**src/rtl/csr_regfile_ss.sv**
```systemverilog
// Machine-mode CSR file for the superscalar core: Zicsr ops with a registered
// one-cycle response, 64-bit mcycle/minstret counters and a custom scratch bank.
module csr_regfile_ss #(
  parameter int unsigned RETIRE_W    = 2,
  parameter int unsigned NUM_SCRATCH = 4,
  parameter logic [31:0] MTVEC_RESET = 32'h0000_0000
) (
  input  logic                              clk_i,
  input  logic                              rst_i,
  input  logic                              csr_valid_i,
  input  logic [11:0]                       csr_addr_i,
  input  logic [2:0]                        csr_cmd_i,
  input  logic [31:0]                       csr_wdata_i,
  input  logic                              csr_src_zero_i,
  input  logic [$clog2(RETIRE_W+1)-1:0]     retire_cnt_i,
  output logic                              csr_rvalid_o,
  output logic [31:0]                       csr_rdata_o,
  output logic                              csr_illegal_o
);

  localparam logic [11:0] ADDR_MSTATUS   = 12'h300;
  localparam logic [11:0] ADDR_MTVEC     = 12'h305;
  localparam logic [11:0] ADDR_MSCRATCH  = 12'h340;
  localparam logic [11:0] ADDR_MEPC      = 12'h341;
  localparam logic [11:0] ADDR_MCAUSE    = 12'h342;
  localparam logic [11:0] ADDR_MCYCLE    = 12'hB00;
  localparam logic [11:0] ADDR_MCYCLEH   = 12'hB80;
  localparam logic [11:0] ADDR_MINSTRET  = 12'hB02;
  localparam logic [11:0] ADDR_MINSTRETH = 12'hB82;
  localparam logic [11:0] ADDR_CYCLE     = 12'hC00;
  localparam logic [11:0] ADDR_CYCLEH    = 12'hC80;
  localparam logic [11:0] ADDR_INSTRET   = 12'hC02;
  localparam logic [11:0] ADDR_INSTRETH  = 12'hC82;
  localparam int unsigned SCRATCH_BASE   = 32'h7C0;

  // Architectural state
  logic        mie_q, mie_d;
  logic [29:0] mtvec_q, mtvec_d;
  logic [31:0] mscratch_q, mscratch_d;
  logic [29:0] mepc_q, mepc_d;
  logic [31:0] mcause_q, mcause_d;
  logic [63:0] mcycle_q, mcycle_d;
  logic [63:0] minstret_q, minstret_d;
  logic [31:0] scratch_q [NUM_SCRATCH];
  logic [31:0] scratch_d [NUM_SCRATCH];

  // Response registers
  logic        rvalid_q, rvalid_d;
  logic [31:0] rdata_q, rdata_d;
  logic        illegal_q, illegal_d;

  // Decode
  logic [31:0] old_val;
  logic [31:0] new_val;
  logic        hit;
  logic        op_rw, op_rs, op_rc, cmd_ok;
  logic        wr_req, illegal, do_wr;

  always_comb begin
    old_val = '0;
    hit     = 1'b0;
    case (csr_addr_i)
      ADDR_MSTATUS:  begin hit = 1'b1; old_val = {28'b0, mie_q, 3'b000}; end
      ADDR_MTVEC:    begin hit = 1'b1; old_val = {mtvec_q, 2'b00}; end
      ADDR_MSCRATCH: begin hit = 1'b1; old_val = mscratch_q; end
      ADDR_MEPC:     begin hit = 1'b1; old_val = {mepc_q, 2'b00}; end
      ADDR_MCAUSE:   begin hit = 1'b1; old_val = mcause_q; end
      ADDR_MCYCLE,    ADDR_CYCLE:    begin hit = 1'b1; old_val = mcycle_q[31:0]; end
      ADDR_MCYCLEH,   ADDR_CYCLEH:   begin hit = 1'b1; old_val = mcycle_q[63:32]; end
      ADDR_MINSTRET,  ADDR_INSTRET:  begin hit = 1'b1; old_val = minstret_q[31:0]; end
      ADDR_MINSTRETH, ADDR_INSTRETH: begin hit = 1'b1; old_val = minstret_q[63:32]; end
      default: ;
    endcase
    for (int i = 0; i < NUM_SCRATCH; i++) begin
      if (csr_addr_i == 12'(SCRATCH_BASE + i)) begin
        hit     = 1'b1;
        old_val = scratch_q[i];
      end
    end
  end

  always_comb begin
    op_rw  = (csr_cmd_i[1:0] == 2'b01);
    op_rs  = (csr_cmd_i[1:0] == 2'b10);
    op_rc  = (csr_cmd_i[1:0] == 2'b11);
    cmd_ok = (csr_cmd_i[1:0] != 2'b00);
    // Set/clear with a zero source is a pure read, so it is legal on read-only CSRs.
    wr_req  = op_rw | ((op_rs | op_rc) & ~csr_src_zero_i);
    illegal = ~cmd_ok | ~hit | (wr_req & (csr_addr_i[11:10] == 2'b11));
    do_wr   = csr_valid_i & ~illegal & wr_req;
    new_val = csr_wdata_i;
    if (op_rs) begin
      new_val = old_val | csr_wdata_i;
    end else if (op_rc) begin
      new_val = old_val & ~csr_wdata_i;
    end
  end

  always_comb begin
    mie_d      = mie_q;
    mtvec_d    = mtvec_q;
    mscratch_d = mscratch_q;
    mepc_d     = mepc_q;
    mcause_d   = mcause_q;
    scratch_d  = scratch_q;
    mcycle_d   = mcycle_q + 64'd1;
    minstret_d = minstret_q + 64'(retire_cnt_i);
    // A counter write replaces this cycle's increment; the other half keeps its old value.
    if (do_wr) begin
      case (csr_addr_i)
        ADDR_MSTATUS:   mie_d      = new_val[3];
        ADDR_MTVEC:     mtvec_d    = new_val[31:2];
        ADDR_MSCRATCH:  mscratch_d = new_val;
        ADDR_MEPC:      mepc_d     = new_val[31:2];
        ADDR_MCAUSE:    mcause_d   = new_val;
        ADDR_MCYCLE:    mcycle_d   = {mcycle_q[63:32], new_val};
        ADDR_MCYCLEH:   mcycle_d   = {new_val, mcycle_q[31:0]};
        ADDR_MINSTRET:  minstret_d = {minstret_q[63:32], new_val};
        ADDR_MINSTRETH: minstret_d = {new_val, minstret_q[31:0]};
        default: ;
      endcase
      for (int i = 0; i < NUM_SCRATCH; i++) begin
        if (csr_addr_i == 12'(SCRATCH_BASE + i)) begin
          scratch_d[i] = new_val;
        end
      end
    end
  end

  always_comb begin
    rvalid_d  = csr_valid_i;
    rdata_d   = rdata_q;
    illegal_d = illegal_q;
    if (csr_valid_i) begin
      rdata_d   = illegal ? 32'h0 : old_val;
      illegal_d = illegal;
    end
  end

  always_ff @(posedge clk_i) begin
    if (rst_i) begin
      mie_q      <= 1'b0;
      mtvec_q    <= MTVEC_RESET[31:2];
      mscratch_q <= '0;
      mepc_q     <= '0;
      mcause_q   <= '0;
      mcycle_q   <= '0;
      minstret_q <= '0;
      for (int i = 0; i < NUM_SCRATCH; i++) begin
        scratch_q[i] <= '0;
      end
      rvalid_q   <= 1'b0;
      rdata_q    <= '0;
      illegal_q  <= 1'b0;
    end else begin
      mie_q      <= mie_d;
      mtvec_q    <= mtvec_d;
      mscratch_q <= mscratch_d;
      mepc_q     <= mepc_d;
      mcause_q   <= mcause_d;
      mcycle_q   <= mcycle_d;
      minstret_q <= minstret_d;
      for (int i = 0; i < NUM_SCRATCH; i++) begin
        scratch_q[i] <= scratch_d[i];
      end
      rvalid_q   <= rvalid_d;
      rdata_q    <= rdata_d;
      illegal_q  <= illegal_d;
    end
  end

  assign csr_rvalid_o  = rvalid_q;
  assign csr_rdata_o   = rdata_q;
  assign csr_illegal_o = illegal_q;

endmodule
```
**config.mk**
```make
export PLATFORM = ihp-sg13g2
export DESIGN_NAME = csr_regfile_ss
export DESIGN_NICKNAME = d
export VERILOG_FILES = /design/src/rtl/csr_regfile_ss.sv
export SDC_FILE = /design/constraint.sdc
export NUM_CORES = 1
export LEC_CHECK = 0
export BUFFER_PORTS_ARGS = -buffer_cell sg13g2_buf_1
export CAP_MARGIN = 20
export CORE_AREA = 22 22 458 461
export DETAILED_ROUTE_END_ITERATION = 7
export DIE_AREA = 0 0 480 483
export GPL_TIMING_DRIVEN = 0
export PLACE_DENSITY = 0.38
export SLEW_MARGIN = 5
export SYNTH_ARGS = -nofsm -noshare
export SYNTH_HDL_FRONTEND = slang
export SYNTH_SLANG_ARGS = --single-unit
```
**constraint.sdc**
```tcl
create_clock -name clk_i -period 2.22 [get_ports clk_i]
set_input_delay 0.444 -clock clk_i [delete_from_list [all_inputs] [get_ports clk_i]]
set_output_delay 0.444 -clock clk_i [all_outputs]
set_load 0.01 [all_outputs]
```
==> impl_metrics.yaml, run 1 <==
sta:
  setup_viol: 91
  slew_viol_final: 0
  max_freq_mhz: 407
  fin_ws_ns: -0.239
  tightest_slew_ns: 0.620
  hold_viol_final: 0
  drv_fanout: 0
  setup_tns_ns: -2.22
  slew_headroom_pct: 75.3
  fin_worst_skew_ns: 0.0190
  rsz0062_at_grt: "yes"
  period_share_pct: 111
  final.min_clock_period_ns: 2.46
clocking:
  cts_tree: "done"
  insertion_delay_ns: 0.32
  cts_made_buffers: 61
  cts.path.max_buffers: 3
  clockRootBuffer: "buf_16"
  path_clk_slew_ns: 0.02
  cts-htree-levels: 3
  hold_buffers: 0
  clkSinkCount: 415
hold_path:
  hp-class: "reg2reg"
flow_run:
  cap_violations: 0
final_layout:
  multi_input_area_um2: 22200
  register_area_um2: 20300
  antenna_cells: 0
  drive_gt1_share_pct: 18.9
  final_util_pct: 32.7
  area_growth_pct: 31.2
  layout.cells.non_filler: 4186
  nFillCells: 12700
  nNetsFinal: 4236
placement:
  port_buffers: 72
  dpl.hpwl_mm: 196
  place.gp.congestion: 0.542
  place_inst: 3939
  pre_cts_ws_ns: -2.70
setup_path:
  path_class: "in2reg"
  cp_max_fo: 8
  cp.required_ns: 2.41
  startpoint_type: "input pin"
  slowest_delay_ns: 0.14
  cp.arrival_ns: 2.64
  worst_path_max_delay_cell: "or2_1"
  end_kind: "flop"
  critPathMostFrequentCell: "buf_1"
synthesis:
  yosys.area.top_type: "dfrbpq_1"
  synthFlopType: "dfrbpq_1"
  syn_area_um2: 47200
  synthTopCellsByCount: "o21ai_1 (457), dfrbpq_1 (415), a21oi_1 (313)"
  syn_avg_cell_area_um2: 14.8
  yosysWarnings: 1
  ys_seq_area_share_pct: 43.1
  ys_ff_latch: 415
  synth.most_common_cell: "o21ai_1"
  yosys.area.top_type_share_pct: 43.1
  synthTopCellsByArea: "dfrbpq_1 (43%), o21ai_1 (8.8%), a21oi_1 (6.0%)"
  synthCells: 3188
  synth.distinct_cells: 38
global_routing:
  grt_pass1_wl_mm: 310
  use_metal2_pct: 28.6
  metal3_usage_pct: 22.2
  use_metal4_pct: 2.29
  grt_max_degree: 9
  grt_usage_pct: 13.2
  antenna_found_initial: 2
  gr-total-overflow: 0
  grt_pass1_vias: 27900
  busiest_layer: "Metal2"
floorplanning:
  num_io_pins: 87
  die_w_um: 480
  die-area_um2: 232000
  rows: 115
  start_util_pct: 24.9
  tap_cells: 0
  fp.coreArea_um2: 189000
  chipHeight_um: 483
route:
  post_drt_wl_per_cell_um: 58.0
  drt_iter0_drc: 2874
  vias: 29500
  viasPerCell: 7.06
  detail-route-antenna-nets: 0
  drc: 0
  drt-total-wl_mm: 243
  drt_first_pass_iters: 5
power_and_ir_drop:
  leakage_nw: 8300
  ir_drop_uv: 16400
  p_per_area_nw_per_um2: 301
status:
  violations: "negative setup slack"
  outcome: "finished, violations left"
[cells in the final DEF, fill, tap and decap left out, types with 20 or more instances in the layout]
| cell type | n |
|---|---|
| nand2b_1 | 36 |
| buf_2 | 263 |
| nor4_1 | 41 |
| and2_1 | 65 |
| and4_1 | 35 |
| tiehi | 415 |
| a21o_1 | 29 |
| a22oi_1 | 131 |
| dfrbpq_1 | 415 |
| a21oi_1 | 257 |
| mux2_1 | 53 |
| buf_4 | 136 |
| a21oi_2 | 59 |
| nor2_1 | 162 |
| nor2b_1 | 61 |
| or2_1 | 20 |
| nand3_1 | 227 |
| nand4_1 | 68 |
| nor4_2 | 26 |
| nand2_1 | 202 |
| buf_16 | 133 |
| buf_8 | 103 |
| inv_1 | 72 |
| o21ai_1 | 457 |
| and3_1 | 23 |
| nor3_1 | 82 |
| buf_1 | 437 |
| a221oi_1 | 62 |
[flip-flops by register name (all words and copies together) (netlist names)]
register	count
minstret_q	64
scratch_q	128
csr_illegal_o	1
csr_rvalid_o	1
csr_rdata_o	32
mtvec_q	30
mcause_q	32
mepc_q	30
mscratch_q	32
mcycle_q	64
mie_q	1
[kinds of logic (layout without fill, tap and decap cells)]
group                     Yosys count  after routing  share of synthesized area, %
other                               1            415                        0.0154
and+or+nand+nor                  1148           1148                          22.5
DFF                               415            415                          43.1
AOI/OAI and AO/OA                 997            997                          20.6
muxes                              58             58                          2.36
buffers and inverters             563           1147                          11.3
xor gates and xnor gates            6              6                         0.184
[worst max-delay path: cells and delay by family]
family                 cells  cell delay [ns]
buffers and inverters     18             1.49
AO/OA/AOI/OAI              2             0.20
AND/OR/NAND/NOR            5             0.49
[where the power goes]
| group | switching [mW] | internal [mW] |
|---|---|---|
| Sequential | 0.00347 | 10.1 |
| Combinational | 1.02 | 0.585 |
| Clock | 2.62 | 4.26 |
[repair_timing]
action	4_1_cts	5_1_grt
setup buffers	103	97
setup endpoints to repair	415	358
cloned	0	0
pin swaps	80	119
resized for setup	460	262
[layer usage]
metal / routed length [µm] / vias up
Metal1: - / 13200
Metal2: 106000 / 14500
Metal3: 112000 / 1729
Metal4: 22600 / 105
Metal5: 2190 / -
[through the flow]
step	total power, mW	area [µm²]	hold slack, ns
after floorplan	10.7	50200	0.265
after global placement	11.3	50800	0.274
after detailed placement	11.4	52700	0.280
after CTS	18.4	59000	0.287
after global routing	18.9	62000	0.303
final	18.6	62000	0.286
[cell type report]
class                           count  share of cell area (%)
Tie cell                          415                    4.86
Buffer                            475                    9.64
Sequential cell                   415                    32.8
Inverter                           74                   0.676
Multi-Input combinational cell   2209                    35.8
Clock inverter                      1                 0.00879
Timing Repair Buffer              532                    11.4
Clock buffer                       65                    4.76
[worst paths after layout]
| path | end | start | cells past startpoint | slack (ns) |
|---|---|---|---|---|
| min | scratch_q[87]$_SDFFE_PP0P_ | scratch_q[87]$_SDFFE_PP0P_ | 2 | 0.29 |
| min reg2reg | scratch_q[87]$_SDFFE_PP0P_ | scratch_q[87]$_SDFFE_PP0P_ | 2 | 0.29 |
| max | csr_rdata_o[22]$_SDFFE_PP0P_ | csr_addr_i[9] | 25 | -0.24 |
| max reg2reg | mcycle_q[54]$_SDFFE_PP0P_ | mcycle_q[9]$_SDFFE_PP0P_ | 12 | 0.05 |
Note: power is estimated with default switching activity, not from simulation.
==> run 2: changes to the inputs <==
--- a/config.mk
+++ b/config.mk
@@ -7,9 +7,9 @@
 export LEC_CHECK = 0
 export BUFFER_PORTS_ARGS = -buffer_cell sg13g2_buf_1
 export CAP_MARGIN = 20
-export CORE_AREA = 22 22 458 461
+export CORE_AREA = 22 22 378 559
 export DETAILED_ROUTE_END_ITERATION = 7
-export DIE_AREA = 0 0 480 483
+export DIE_AREA = 0 0 400 581
 export GPL_TIMING_DRIVEN = 0
 export PLACE_DENSITY = 0.38
 export SLEW_MARGIN = 5
==> run 2 against run 1 <==
Effect of this change:
- the run still ends with negative setup slack unresolved
- maximum frequency grew 0.71%
- largest power group unchanged
- sequential power barely moved
- via count increased by 4.0%
- clock skew grew 0.0070 ns
- global-route usage up 0.66 points
- sequential cell count unchanged
- clock power about the same
- non-clock buffer count is 30 lower
- critical path depth fell by 3
- combinational power is 8% lower
==> impl_metrics.yaml, run 2 (synthesis gave the netlist of run 1 again) <==
final_layout:
  largestRegisters: "scratch_q (128), mcycle_q (64), minstret_q (64)"
  area_growth_pct: 27.4
  largest_register_ffs: 128
  nFillCells: 12900
  drive_gt1_share_pct: 17.4
  final_cell_mix: "o21ai_1 (457), buf_1 (420), tiehi (415), dfrbpq_1 (414), a21oi_1 (300)"
  nNetsFinal: 4206
  antenna_cells: 0
  mostFrequentLayoutCell: "o21ai_1"
  regMostFlops: "scratch_q"
clocking:
  insertion_delay_ns: 0.34
  path_clk_slew_ns: 0.03
  clkSinkCount: 415
  cts-htree-levels: 3
  clockRootBuffer: "buf_16"
  cts_tree: "done"
  cts.path.max_buffers: 3
  hold_buffers: 0
  cts_made_buffers: 61
route:
  drt_first_pass_iters: 5
  wl_metal3_mm: 94.0
  drc: 0
  drt_iter0_drc: 3767
  metal2Wirelength_mm: 119
  detail-route-antenna-nets: 0
  post_drt_wl_per_cell_um: 60.9
  viasPerCell: 7.39
  wl_metal4_mm: 38.6
  drt-total-wl_mm: 253
  vias: 30700
flow_run:
  cap_violations: 0
placement:
  pre_cts_ws_ns: -2.73
  dpl.hpwl_mm: 207
  port_buffers: 72
  place.gp.congestion: 0.554
sta:
  fin_ws_ns: -0.221
  rsz0062_at_grt: "yes"
  setup_tns_ns: -3.70
  max_freq_mhz: 410
  hold_viol_final: 0
  hold_ws_ns: 0.287
  slew_viol_final: 0
  slew_headroom_pct: 73.1
  setup_viol: 123
  fin_worst_skew_ns: 0.0260
  period_share_pct: 110
  tightest_slew_ns: 0.675
  final.min_clock_period_ns: 2.44
  drv_fanout: 0
floorplanning:
  die_w_um: 400
  start_util_pct: 24.9
  fp.coreArea_um2: 190000
  chipHeight_um: 581
  rows: 141
  tap_cells: 0
  die-area_um2: 232000
  num_io_pins: 87
hold_path:
  hp-class: "reg2reg"
  min-delay-start: "mscratch_q[6]$_SDFFE_PP0P_"
setup_path:
  startpoint_type: "input pin"
  worst_path_max_delay_cell: "a221oi_1"
  end_kind: "flop"
  slowest_delay_ns: 0.47
  critical-path-top-delay-family: "buffers and inverters"
  r2r-start: "mcycle_q[28]$_SDFFE_PP0P_"
  path_class: "in2reg"
  path_cells: "buf_2, buf_8, buf_8, nor3_1, buf_4, buf_8, nand2_1, o21ai_1, a221oi_1, nand2_2, buf_1, buf_1, buf_1, buf_1, buf_1, buf_1, buf_1, buf_1, buf_1, buf_1, a22oi_1, nor2_1"
  cp.required_ns: 2.44
  critPathMostFrequentCell: "buf_1"
  cp-startpoint: "csr_addr_i[2]"
  cp_max_fo: 8
  critPathBufInv: 15
  cp.arrival_ns: 2.66
global_routing:
  use_metal4_pct: 4.89
  gr-total-overflow: 0
  grt_usage_pct: 13.8
  grt_pass1_wl_mm: 319
  metal3_usage_pct: 18.2
  grt_pass1_vias: 27600
  busiest_layer: "Metal2"
  grt_max_degree: 9
  use_metal2_pct: 34.2
  antenna_found_initial: 8
power_and_ir_drop:
  leakage_nw: 8370
  p_per_area_nw_per_um2: 307
  ir_drop_uv: 6740
status:
  outcome: "finished, violations left"
  violations: "negative setup slack"
-- run 2: cell count changes in the layout (fill, tap and decap cells not counted), sizes merged --
cell and delta:
buf -30
-- run 2: per-layer routing --
| metal | part of all wire (%) | vias up |
|---|---|---|
| Metal5 | 0.48 | - |
| Metal4 | 15 | 107 |
| Metal3 | 37 | 2282 |
| Metal2 | 47 | 15200 |
| Metal1 | - | 13200 |
-- run 2: metrics by stage --
stage	utilization, %	cell area [µm²]	total power, mW	std cells
global placement	26.8	50800	11.3	3674
global route	31.7	60100	18.8	4156
CTS	31.2	59100	18.4	4113
floorplan	-	50200	10.7	3602
detailed placement	27.8	52700	11.4	3939
finish	31.7	60100	18.5	4156
-- run 2: area by class of cell --
class / count / area, µm² / share of cell area [%]
Buffer: 477 / 5470 / 9.10
Clock buffer: 65 / 2950 / 4.90
Clock inverter: 1 / 5.44 / 0.00905
Inverter: 74 / 412 / 0.685
Multi-Input combinational cell: 2209 / 21900 / 36.4
Sequential cell: 415 / 20300 / 33.8
Tie cell: 415 / 3010 / 5.01
Timing Repair Buffer: 500 / 6070 / 10.1
-- run 2: report_power, final --
group          total (mW)  switching, mW  internal, mW
combinational        1.48           1.00         0.471
sequential           10.1        0.00363          10.1
clock                6.87           2.61          4.26
total                18.5           3.61          14.9
-- run 2: final timing paths --
path | slack, ns | cells past startpoint | to
worst max-delay path | -0.22 | 22 | csr_rdata_o[7]$_SDFFE_PP0P_
worst min-delay path | 0.29 | 2 | mscratch_q[6]$_SDFFE_PP0P_
worst max register to register | 0.12 | 11 | mcycle_q[61]$_SDFFE_PP0P_
worst min register to register | 0.29 | 2 | mscratch_q[6]$_SDFFE_PP0P_
-- run 2: worst reg2reg max path: stages (launching register included) --
cell and delay (ns):
dfrbpq_1 0.17, buf_1 0.21, nand4_1 0.16, buf_2 0.13, buf_2 0.10, buf_1 0.17
or4_1 0.22, buf_2 0.15, nor4_2 0.34, nand2_1 0.11, o21ai_1 0.10, a221oi_1 0.11
-- run 2: repair_timing --
| item | CTS | global route |
|---|---|---|
| pin swaps | 84 | 55 |
| cloned | 0 | 0 |
| gates resized for setup | 460 | 97 |
| setup endpoints to repair | 415 | 259 |
| setup buffers | 123 | 46 |
